===== src/rtl/imem_fetch_ctrl_if.sv =====
// Fetch-controller bus: instruction-memory port, redirect request and the
// decode-side valid/ready output stream.
interface imem_fetch_ctrl_if #(
    parameter int ADDR_WIDTH = 8,
    parameter int DATA_WIDTH = 16
);
    logic                  fetch_en;
    logic [ADDR_WIDTH-1:0] imem_addr;
    logic [DATA_WIDTH-1:0] imem_instr;
    logic                  redirect_valid;
    logic [ADDR_WIDTH-1:0] redirect_pc;
    logic                  out_valid;
    logic [DATA_WIDTH-1:0] out_instr;
    logic [ADDR_WIDTH-1:0] out_pc;
    logic                  out_ready;
    logic                  halted;

    modport master (
        input  fetch_en, imem_instr, redirect_valid, redirect_pc, out_ready,
        output imem_addr, out_valid, out_instr, out_pc, halted
    );

    modport slave (
        output fetch_en, imem_instr, redirect_valid, redirect_pc, out_ready,
        input  imem_addr, out_valid, out_instr, out_pc, halted
    );
endinterface


===== src/rtl/imem_fetch_ctrl.sv =====
// Instruction fetch controller: walks fetch_pc over an async-read imem and
// queues {pc, instr} pairs in a small prefetch FIFO drained by decode.
module imem_fetch_ctrl #(
    parameter int                    ADDR_WIDTH  = 8,
    parameter int                    DATA_WIDTH  = 16,
    parameter int                    FIFO_DEPTH  = 4,
    parameter logic [ADDR_WIDTH-1:0] RESET_PC    = '0,
    parameter logic [3:0]            HALT_OPCODE = 4'h7
) (
    input logic                clk,
    input logic                rst,
    imem_fetch_ctrl_if.master  bus
);
    localparam int PW = (FIFO_DEPTH > 1) ? $clog2(FIFO_DEPTH) : 1;
    localparam int CW = PW + 1;
    localparam logic [CW-1:0] DEPTH_C = CW'(FIFO_DEPTH);

    typedef struct packed {
        logic [ADDR_WIDTH-1:0] pc;
        logic [DATA_WIDTH-1:0] instr;
    } entry_t;

    entry_t                fifo_mem [FIFO_DEPTH];
    logic [PW-1:0]         rd_ptr;
    logic [PW-1:0]         wr_ptr;
    logic [CW-1:0]         count;
    logic [ADDR_WIDTH-1:0] fetch_pc;
    logic                  halted_q;
    logic                  head_vld;
    logic                  pop;
    logic                  fetch;
    logic                  is_halt;

    assign head_vld = (count != '0);
    assign pop      = head_vld & bus.out_ready;
    // A pop frees a slot in the same cycle, so a full FIFO can still accept.
    assign fetch    = bus.fetch_en & ~halted_q & ~bus.redirect_valid &
                      ((count < DEPTH_C) | pop);
    assign is_halt  = (bus.imem_instr[DATA_WIDTH-1 -: 4] == HALT_OPCODE);

    assign bus.imem_addr = fetch_pc;
    assign bus.out_valid = head_vld;
    assign bus.out_pc    = head_vld ? fifo_mem[rd_ptr].pc    : '0;
    assign bus.out_instr = head_vld ? fifo_mem[rd_ptr].instr : '0;
    assign bus.halted    = halted_q;

    always_ff @(posedge clk) begin
        if (rst) begin
            fetch_pc <= RESET_PC;
            halted_q <= 1'b0;
            rd_ptr   <= '0;
            wr_ptr   <= '0;
            count    <= '0;
        end else if (bus.redirect_valid) begin
            fetch_pc <= bus.redirect_pc;
            halted_q <= 1'b0;
            rd_ptr   <= '0;
            wr_ptr   <= '0;
            count    <= '0;
        end else begin
            if (fetch) begin
                wr_ptr   <= wr_ptr + PW'(1);
                fetch_pc <= fetch_pc + ADDR_WIDTH'(1);
                if (is_halt) halted_q <= 1'b1;
            end
            if (pop) rd_ptr <= rd_ptr + PW'(1);
            count <= count + CW'(fetch) - CW'(pop);
        end
    end

    // Payload storage needs no reset; pointers and count gate its visibility.
    always_ff @(posedge clk) begin
        if (fetch) fifo_mem[wr_ptr] <= '{pc: fetch_pc, instr: bus.imem_instr};
    end
endmodule


===== src/flat_wrapper.sv =====
// flat-port wrapper written by rule: the top's interface ports become plain ports
module imem_fetch_ctrl_flat 
#(
    parameter int                    ADDR_WIDTH  = 8,
    parameter int                    DATA_WIDTH  = 16,
    parameter int                    FIFO_DEPTH  = 4,
    parameter logic [ADDR_WIDTH-1:0] RESET_PC    = '0,
    parameter logic [3:0]            HALT_OPCODE = 4'h7
)
  (clk, rst, bus_fetch_en, bus_imem_instr, bus_redirect_valid, bus_redirect_pc, bus_out_ready, bus_imem_addr, bus_out_valid, bus_out_instr, bus_out_pc, bus_halted);
  imem_fetch_ctrl_if #(.ADDR_WIDTH(ADDR_WIDTH), .DATA_WIDTH(DATA_WIDTH)) bus_i ();
  input logic clk;
  input logic rst;
  input wire logic [$bits(bus_i.fetch_en)-1:0] bus_fetch_en;
  input wire logic [$bits(bus_i.imem_instr)-1:0] bus_imem_instr;
  input wire logic [$bits(bus_i.redirect_valid)-1:0] bus_redirect_valid;
  input wire logic [$bits(bus_i.redirect_pc)-1:0] bus_redirect_pc;
  input wire logic [$bits(bus_i.out_ready)-1:0] bus_out_ready;
  output wire logic [$bits(bus_i.imem_addr)-1:0] bus_imem_addr;
  output wire logic [$bits(bus_i.out_valid)-1:0] bus_out_valid;
  output wire logic [$bits(bus_i.out_instr)-1:0] bus_out_instr;
  output wire logic [$bits(bus_i.out_pc)-1:0] bus_out_pc;
  output wire logic [$bits(bus_i.halted)-1:0] bus_halted;
  assign bus_i.fetch_en = bus_fetch_en;
  assign bus_i.imem_instr = bus_imem_instr;
  assign bus_i.redirect_valid = bus_redirect_valid;
  assign bus_i.redirect_pc = bus_redirect_pc;
  assign bus_i.out_ready = bus_out_ready;
  assign bus_imem_addr = bus_i.imem_addr;
  assign bus_out_valid = bus_i.out_valid;
  assign bus_out_instr = bus_i.out_instr;
  assign bus_out_pc = bus_i.out_pc;
  assign bus_halted = bus_i.halted;
  imem_fetch_ctrl #(.ADDR_WIDTH(ADDR_WIDTH), .DATA_WIDTH(DATA_WIDTH), .FIFO_DEPTH(FIFO_DEPTH), .RESET_PC(RESET_PC), .HALT_OPCODE(HALT_OPCODE)) u_core (.clk(clk), .rst(rst), .bus(bus_i));
endmodule

===== config.mk =====
export PLATFORM = ihp-sg13g2
export DESIGN_NAME = imem_fetch_ctrl_flat
export DESIGN_NICKNAME = d
export VERILOG_FILES = /design/src/rtl/imem_fetch_ctrl_if.sv /design/src/rtl/imem_fetch_ctrl.sv /design/src/flat_wrapper.sv
export SDC_FILE = /design/constraint.sdc
export NUM_CORES = 1
export LEC_CHECK = 0
export ABC_AREA = 1
export ABC_CLOCK_PERIOD_IN_PS = 1360
export BUFFER_PORTS_ARGS = -buffer_cell sg13g2_buf_2
export CORE_AREA = 20 20 152 155
export CTS_BUF_LIST = sg13g2_buf_16
export CTS_CLUSTER_DIAMETER = 80
export DETAILED_ROUTE_END_ITERATION = 8
export DIE_AREA = 0 0 172 175
export PLACE_DENSITY_LB_ADDON = 0.05
export SLEW_MARGIN = 40
export SYNTH_ARGS = -nofsm -noshare
export SYNTH_HDL_FRONTEND = slang
export SYNTH_SLANG_ARGS = --single-unit

===== constraint.sdc =====
create_clock -name clk -period 1.36 [get_ports clk]
set_input_delay 0.068 -clock clk [delete_from_list [all_inputs] [get_ports clk]]
set_output_delay 0.068 -clock clk [all_outputs]
set_load 0.03 [all_outputs]

===== ihp-sg13g2_excerpts/config.mk =====
# From ihp-sg13g2/config.mk (excerpt)
# A value set with ?= is a default, which the design's own settings replace.
export DONT_USE_CELLS += \
sg13g2_lgcp_1 \
sg13g2_sighold \
sg13g2_slgcp_1 \
sg13g2_dfrbp_2
export IO_PLACER_V ?= Metal2
export IO_PLACER_H ?= Metal3
export CORE_MARGIN ?= 17.5
export PLACE_DENSITY ?= 0.65
export MIN_ROUTING_LAYER    ?= Metal2
export MAX_ROUTING_LAYER    ?= Metal5

===== ihp-sg13g2_excerpts/tech.lef =====
# From ihp-sg13g2/lef/sg13g2_tech.lef (excerpt)
LAYER Metal2
  TYPE ROUTING ;
  DIRECTION VERTICAL ;
  PITCH 0.48 ;
  WIDTH 0.20 ;
END Metal2
LAYER Metal3
  TYPE ROUTING ;
  DIRECTION HORIZONTAL ;
  PITCH 0.42 ;
  WIDTH 0.20 ;
END Metal3
LAYER Metal4
  TYPE ROUTING ;
  DIRECTION VERTICAL ;
  PITCH 0.48 ;
  WIDTH 0.20 ;
END Metal4
LAYER Metal5
  TYPE ROUTING ;
  DIRECTION HORIZONTAL ;
  PITCH 0.42 ;
  WIDTH 0.20 ;
END Metal5
# From ihp-sg13g2/lef/sg13g2_stdcell.lef (excerpt)
SITE CoreSite
  CLASS CORE ;
  SIZE 0.48 BY 3.78 ;
END CoreSite

===== ihp-sg13g2_excerpts/setRC.tcl =====
# From ihp-sg13g2/setRC.tcl (excerpt)
# kohm/um and pF/um, for estimates until the routed wires are extracted.
set_layer_rc -layer Metal2 -resistance 2.53519E-03 -capacitance 1.69121E-04
set_layer_rc -layer Metal3 -resistance 1.54329E-03 -capacitance 1.82832E-04
set_layer_rc -layer Metal4 -resistance 6.31424E-04 -capacitance 1.66454E-04
set_layer_rc -layer Metal5 -resistance 6.84051E-04 -capacitance 8.57431E-05
set_wire_rc -signal -resistance 2.07259E-03 -capacitance 1.73072E-04
set_wire_rc -clock -resistance 2.48603E-03 -capacitance 1.44812E-04

===== ihp-sg13g2_excerpts/cells.lib =====
/* Excerpt of the cell library that the flow read, with its values unchanged. It holds, for a
   selection of cell families, the type with the most instances after synthesis. It also covers part
   of the worst setup path after synthesis. Delay tables are given for some arcs of that path, cut
   to the rows and columns near its slews and loads. The other tables are samples, cut to their
   first index points. Everything else is left out. */
/* ihp-sg13g2/lib/sg13g2_stdcell_typ_1p20V_25C.lib */
library (sg13g2_stdcell_typ_1p20V_25C) {
  delay_model : table_lookup;
  capacitive_load_unit (1,pf);
  leakage_power_unit : "1pW";
  time_unit : "1ns";
  voltage_unit : "1V";
  nom_temperature : 25;
  nom_voltage : 1.2;
  operating_conditions (sg13g2_stdcell_typ_1p20V_25C) {
    process : 1;
    temperature : 25;
    voltage : 1.2;
  }
  lu_table_template (TIMING_DELAY_7x7ds1) {
    variable_1 : input_net_transition;
    variable_2 : total_output_net_capacitance;
  }
  power_lut_template (passive_POWER_7x1ds1) {
    variable_1 : input_transition_time;
  }
  cell (sg13g2_a21oi_1) {
    area : 9.072;
    cell_leakage_power : 114.477;
    pin (Y) {
      direction : "output";
      function : "!((A1*A2)+B1)";
      timing () {
        related_pin : "A1";
        timing_sense : negative_unate;
        timing_type : combinational;
        cell_rise (TIMING_DELAY_7x7ds1) {
          index_1 ("0.0186, 0.0966");
          index_2 ("0.001, 0.0234, 0.039");
          values ( \
            "0.0469102, 0.178703, 0.268736", \
            "0.0726478, 0.211162, 0.301619" \
          );
        }
      }
    }
    pin (A1) {
      direction : "input";
      capacitance : 0.00301392;
    }
    pin (A2) {
      direction : "input";
      capacitance : 0.00304949;
    }
    pin (B1) {
      direction : "input";
      capacitance : 0.00287829;
    }
  }
  cell (sg13g2_buf_1) {
    area : 7.2576;
    pin (X) {
      direction : "output";
      function : "A";
      timing () {
        related_pin : "A";
        timing_sense : positive_unate;
        timing_type : combinational;
        cell_fall (TIMING_DELAY_7x7ds1) {
          index_1 ("0.0186, 0.0966");
          index_2 ("0.001, 0.0234");
          values ( \
            "0.0526983, 0.107891", \
            "0.0854813, 0.142136" \
          );
        }
      }
    }
    pin (A) {
      direction : "input";
      capacitance : 0.00226339;
    }
  }
  cell (sg13g2_dfrbpq_1) {
    area : 48.9888;
    cell_leakage_power : 510.516;
    pin (Q) {
      direction : "output";
      function : "IQ";
      timing () {
        related_pin : "CLK";
        timing_sense : non_unate;
        timing_type : rising_edge;
        cell_rise (TIMING_DELAY_7x7ds1) {
          index_1 ("0.0186, 0.0966, 0.174");
          index_2 ("0.0234, 0.039, 0.0648");
          values ( \
            "0.221556, 0.264872, 0.336742", \
            "0.259702, 0.303134, 0.374646", \
            "0.28525, 0.328671, 0.400172" \
          );
        }
      }
    }
    pin (CLK) {
      direction : "input";
      capacitance : 0.00276968;
      internal_power () {
        rise_power (passive_POWER_7x1ds1) {
          index_1 ("0.0186, 0.0966");
          values ( \
            "0.0110468, 0.0106605" \
          );
        }
      }
    }
    pin (D) {
      direction : "input";
      capacitance : 0.00141962;
    }
    pin (RESET_B) {
      direction : "input";
      capacitance : 0.00508666;
    }
    ff (IQ,IQN) {
      clear : "RESET_B'";
      clocked_on : "CLK";
      next_state : "D";
    }
  }
  cell (sg13g2_nand2_1) {
    area : 7.2576;
    pin (Y) {
      direction : "output";
      function : "!(A*B)";
      timing () {
        related_pin : "A";
        timing_sense : negative_unate;
        timing_type : combinational;
        cell_rise (TIMING_DELAY_7x7ds1) {
          index_1 ("0.0186, 0.0966, 0.174, 0.3294");
          index_2 ("0.001, 0.0234, 0.039");
          values ( \
            "0.022718, 0.0868603, 0.130096", \
            "0.0437056, 0.129513, 0.174291", \
            "0.0541793, 0.163308, 0.213434", \
            "0.0673349, 0.215685, 0.278617" \
          );
        }
      }
    }
    pin (A) {
      direction : "input";
      capacitance : 0.00288593;
    }
    pin (B) {
      direction : "input";
      capacitance : 0.00297812;
    }
  }
  cell (sg13g2_nand3_1) {
    area : 9.072;
    pin (Y) {
      direction : "output";
      function : "!(A*B*C)";
      timing () {
        related_pin : "C";
        timing_sense : negative_unate;
        timing_type : combinational;
        cell_fall (TIMING_DELAY_7x7ds1) {
          index_1 ("0.174, 0.3294, 0.6408");
          index_2 ("0.001, 0.0234");
          values ( \
            "0.099889, 0.250183", \
            "0.123249, 0.295429", \
            "0.153729, 0.37037" \
          );
        }
      }
    }
    pin (A) {
      direction : "input";
      capacitance : 0.00287977;
    }
    pin (B) {
      direction : "input";
      capacitance : 0.00300949;
    }
    pin (C) {
      direction : "input";
      capacitance : 0.00297917;
    }
  }
  cell (sg13g2_nor3_1) {
    area : 9.072;
    pin (Y) {
      direction : "output";
      function : "!(A+B+C)";
      timing () {
        related_pin : "C";
        timing_sense : negative_unate;
        timing_type : combinational;
        cell_rise (TIMING_DELAY_7x7ds1) {
          index_1 ("0.0186, 0.0966");
          index_2 ("0.001, 0.0234, 0.039");
          values ( \
            "0.05497, 0.255903, 0.392517", \
            "0.079928, 0.28532, 0.42247" \
          );
        }
      }
    }
    pin (A) {
      direction : "input";
      capacitance : 0.00301098;
    }
    pin (B) {
      direction : "input";
      capacitance : 0.00302226;
    }
    pin (C) {
      direction : "input";
      capacitance : 0.00289876;
    }
  }
  cell (sg13g2_o21ai_1) {
    area : 9.072;
    cell_leakage_power : 126.64;
    pin (Y) {
      direction : "output";
      function : "!((A1+A2)*B1)";
    }
    pin (A1) {
      direction : "input";
      capacitance : 0.00337155;
    }
    pin (A2) {
      direction : "input";
      capacitance : 0.0033406;
    }
    pin (B1) {
      direction : "input";
      capacitance : 0.00320963;
    }
  }
}

## Use of the excerpt's cells after synthesis

Cells by type:

| cell | number | area of all instances (um^2) |
|---|---|---|
| dfrbpq_1 | 114 | 5584.7 |
| o21ai_1 | 103 | 934.4 |
| a21oi_1 | 87 | 789.3 |
| nand2_1 | 84 | 609.6 |
| nand3_1 | 33 | 299.4 |
| buf_1 | 29 | 210.5 |
| nor3_1 | 7 | 63.5 |
| types not in the excerpt (16) | 180 | 1442.3 |
| all cells | 637 | 9933.7 |

## Slew, load and delay along the worst setup path after synthesis

Ideal clock, no wire load.

- Path kind: flip-flop to flip-flop
- Launch clock arrival: 0.0000 ns

Arcs:

| cell | timing arc | transitions | input transition (ns) | load (pF) | cell delay (ns) |
|---|---|---|---|---|---|
| dfrbpq_1 | CLK -> Q | rise -> rise | 0.0000 | 0.0473 | 0.2790 |
| nand3_1 | C -> Y | rise -> fall | 0.1990 | 0.0022 | 0.1121 |
| buf_1 | A -> X | fall -> fall | 0.0690 | 0.0144 | 0.1074 |
| nor3_1 | C -> Y | fall -> rise | 0.0543 | 0.0133 | 0.1776 |
| nand3_1 | A -> Y | rise -> fall | 0.2045 | 0.0058 | 0.1269 |
| nand2_1 | A -> Y | fall -> rise | 0.1012 | 0.0029 | 0.0518 |
| nand3_1 | A -> Y | rise -> fall | 0.0393 | 0.0030 | 0.0634 |
| a21oi_1 | A1 -> Y | fall -> rise | 0.0544 | 0.0014 | 0.0612 |

- Arrival: 0.9793 ns
- Data required time: 1.2343 ns
- Path slack: 0.2550 ns

==> summary.log <==
qor: run_status.outcome complete, but fails checks
qor: run_status.violations_in_the_final_reports fanout limit
qor: final_layout.count_of_antenna_diodes_in_the_layout 0
qor: critical_path.crit_path_start_kind flop
qor: clock_tree.tritoncts built
qor: pwr.power.density_cell_area 888.5 mW/mm2
qor: yosys.syn_area_per_cell 15.59 um2
qor: drt.drtPass1Iterations 4
qor: pwr.vdd.ir_drop.worst 14.19 mV
qor: sta.setup_tns 0 ns
qor: clock_tree.clk_root_buffer_cell buf_16
qor: final_layout.finish.net_count 932
qor: grt.via_count_of_the_first_global_routing_pass 5020
qor: pwr.leakage 338.7 nW
qor: drt.routed-wl-metal3 8480 um
qor: final_layout.postLayoutCoreUtil 0.8070
qor: floorplanning.die_height 175 um
qor: critical_path.cp_cell_sequence inv_1 > nor2_1 > nand3b_1 > nor2_2 > nand3_1 > buf_1 > buf_4 > buf_2 > nand2_1 > o21ai_1
qor: placement.placed_cell_area 0.01151 mm2
qor: pwr.fin_total_pwr 12.48 mW
qor: grt.antenna_found_initial 0
qor: drt.detail-route-antenna-nets 0
qor: critical_path.cp.arrival 1.46 ns
qor: placement.dpl_cells 840
qor: sta.maxSlewViolCount 0
qor: sta.achievable-frequency 766.7 MHz
qor: yosys.synth-seq-cells 114
qor: clock_tree.cts_buffers 49
qor: clock_tree.cts_sinks 114
qor: yosys.synth_compound_gate_area_share 0.1804
qor: floorplanning.die_area 0.03010 mm2
qor: floorplanning.start_util 0.5709
qor: sta.finalSetupViolations 0
qor: sta.rsz0062_at_grt true
qor: sta.final-hold-violation-count 0
qor: floorplanning.placementRows 35
qor: yosys.mux_cell_area_share_after_synthesis 0
qor: critical_path.cp_slowest_cell dfrbpq_1
qor: drt.routed_via_density 5.561
qor: yosys.synthesis.instances 637
qor: sta.final_critical_period 1.304 ns
qor: sta.timing.final.crit_share 0.9591
qor: drt.wirelength_metal2 10920 um
qor: sta.worst_margin_slew 0.2855 ns
qor: critical_path.required 1.52 ns
qor: sta.worst_clock_skew 0.01363 ns
qor: critical_path.worst-setup-path-type flop to flop
qor: sta.drv_fanout 1
qor: yosys.synth-warning-count 1
qor: drt.routed_wirelength 20190 um
qor: yosys.netlist-cell-type-count 23
qor: sta.max_slew_margin 0.8861
qor: floorplanning.num_tap_cells 0
qor: final_layout.final_layout_size_suffix_gt1_frac 0.1661
qor: drt.detailroute.wirelength.metal4 796 um
qor: grt.global_route_wire_length_before_repair 32340 um
qor: drt.dr_total_vias 5088
qor: grt.gr-usage-all-layers 0.09302
qor: floorplanning.num_io_pins 63
qor: critical_path.critical_path_peak_fanout 8
qor: drt.wire_per_inst 22.07 um
qor: placement.port-buffer-count 62
qor: sta.worst_slack 0.05564 ns
qor: yosys.part_of_the_yosys_area_used_for_sequential_elements 0.5622
qor: placement.detailedPlacementHpwl 13900 um
qor: final_layout.areaGrowthSynthToFinish 41.35%
qor: final_layout.num-fill-cells 661
qor: drt.first_iter_violations 244
qor: critical_path.timing.critical_path.max_delay_family simple AND/OR/NAND/NOR gates
qor: clock_tree.clock_path_buffers 3
qor: flow_run.maxCapViolCount 0
qor: placement.dp_worst_setup_slack 0.05810 ns
qor: critical_path.critical_path.endpoint_type flop
qor: yosys.fraction_of_synthesized_cell_area_in_xor_and_xnor_cells 0.002922
qor: grt.overflow 0
qor: clock_tree.clk_pin_slew 0.02 ns
qor: critical_path.cp.buffers_inverters 4
qor: yosys.largest_family_of_logic_cells_by_synthesized_area compound AO/OA/AOI/OAI gates
qor: final_layout.finished_layout_cells 915
qor: clock_tree.h-tree-depth 5
qor: yosys.synthesized_area_fraction_occupied_by_and_or_nand_nor_cells 0.1788
qor: final_layout.design_area 0.01404 mm2
qor: min_path.worstHoldPathType input port to flop
qor: clock_tree.clock_insertion_delay_at_the_later_pin_of_the_skew_report 0.29 ns
qor: placement.placer_congestion 0.5184
qor: floorplanning.coreArea 0.01740 mm2
qor: grt.grt_max_degree 17
qor: critical_path.critPathMaxStageDelay 0.18 ns
qor: yosys.syn-cell-area 0.009934 mm2
qor: sta.fin_hold_ws 0.01839 ns
qor: drt.post-route-drc-count 0
qor: floorplanning.chipWidth 172 um
[synth_stat cells]
| cell type | count | area share |
|---|---|---|
| dfrbpq_1 | 114 | 0.56 |
| o21ai_1 | 103 | 0.094 |
| a21oi_1 | 87 | 0.079 |
| nand2_1 | 84 | 0.061 |
| inv_1 | 62 | 0.034 |
| nand2b_1 | 50 | 0.046 |
| nor2_1 | 34 | 0.025 |
| nand3_1 | 33 | 0.030 |
| buf_1 | 29 | 0.021 |
| buf_2 | 7 | 0.0064 |
| buf_4 | 7 | 0.010 |
| nor3_1 | 7 | 0.0064 |
| a22oi_1 | 5 | 0.0055 |
| nand3b_1 | 3 | 0.0038 |
| nor2b_1 | 3 | 0.0027 |
| xnor2_1 | 2 | 0.0029 |
| a221oi_1 | 1 | 0.0015 |
| buf_8 | 1 | 0.0024 |
| inv_2 | 1 | 0.00073 |
| nand4_1 | 1 | 0.0011 |
| nor2_2 | 1 | 0.0011 |
| nor3_2 | 1 | 0.0016 |
| tiehi | 1 | 0.00073 |
[cells by family (layout without fill, tap and decap cells)]
kind of cell    count (synthesis)  count (layout)
compound gates                196             196
other cells                     1             114
flops                         114             114
buf+inv                       107             272
xor+xnor                        2               2
simple gates                  217             217
[cells in the final DEF (no fill, tap or decap)]
cell / Yosys / final
dfrbpq_1: 114 / 114
tiehi: 1 / 114
o21ai_1: 103 / 103
a21oi_1: 87 / 86
nand2_1: 84 / 84
buf_2: 7 / 83
inv_1: 62 / 74
nand2b_1: 50 / 50
buf_16: 0 / 49
buf_1: 29 / 44
nor2_1: 34 / 34
nand3_1: 33 / 33
buf_4: 7 / 12
nor3_1: 7 / 7
a22oi_1: 5 / 5
dlygate4sd3_1: 0 / 5
nand3b_1: 3 / 3
nor2b_1: 3 / 3
inv_2: 1 / 2
xnor2_1: 2 / 2
buf_8: 1 / 2
inv_4: 0 / 1
a21oi_2: 0 / 1
nor2_2: 1 / 1
nor3_2: 1 / 1
a221oi_1: 1 / 1
nand4_1: 1 / 1
[report_power, final]
part | internal, mW | total [mW] | switching [mW]
Clock | 5.24 | 6.88 | 1.65
Sequential | 4.91 | 5.01 | 0.0988
Combinational | 0.248 | 0.583 | 0.334
Total | 10.4 | 12.5 | 2.08
[final timing paths]
| kind | start | endpoint | slack (ns) | cells after the start |
|---|---|---|---|---|
| max | u_core.count[2]$_SDFF_PP0_ | u_core.fifo_mem[2][10]$_DFFE_PP_ | 0.06 | 10 |
| min | bus_redirect_valid | u_core.bus.imem_addr[0]$_SDFFE_PP0P_ | 0.02 | 3 |
| max reg2reg | u_core.count[2]$_SDFF_PP0_ | u_core.fifo_mem[2][10]$_DFFE_PP_ | 0.06 | 10 |
| min reg2reg | u_core.fifo_mem[1][0]$_DFFE_PP_ | u_core.fifo_mem[1][0]$_DFFE_PP_ | 0.28 | 2 |
[what timing repair did]
item / CTS / global route
setup buffers: 0 / 7
hold buffers: 3 / 2
endpoints found under the hold margin: 3 / 2
endpoints found under the setup margin: 17 / 45
gates resized for setup: 6 / 25
cloned: 0 / 0
pin swaps: 0 / 6
[state kept, by name, indices dropped and copies added (netlist names), named ones only]
register              cells
u_core.fifo_mem          96
u_core.bus.imem_addr      8
u_core.count              3
u_core.rd_ptr             2
u_core.wr_ptr             2
u_core.bus.halted         1
[metal layers]
layer   GRT usage  part of all wire
Metal2     0.2410              0.54
Metal3     0.1405              0.42
Metal4  0.0007433             0.039
Metal5          0                 0
[final cells by class]
class / instances / area (um2) / area share
sequential: 114 / 5585 / 0.3977
multi-input combinational: 415 / 3603 / 0.2566
clock buffer: 49 / 2223 / 0.1583
timing repair buffer: 146 / 1375 / 0.09795
tie: 114 / 827.4 / 0.05892
inverter: 63 / 352.0 / 0.02507
clock inverter: 14 / 76.20 / 0.005427
[tightest hold or removal path, cell delays in order]
cell,delay (ns)
buf_2,0.08
nand2_1,0.04
a21oi_1,0.06
(Power assumes the default switching activity.)
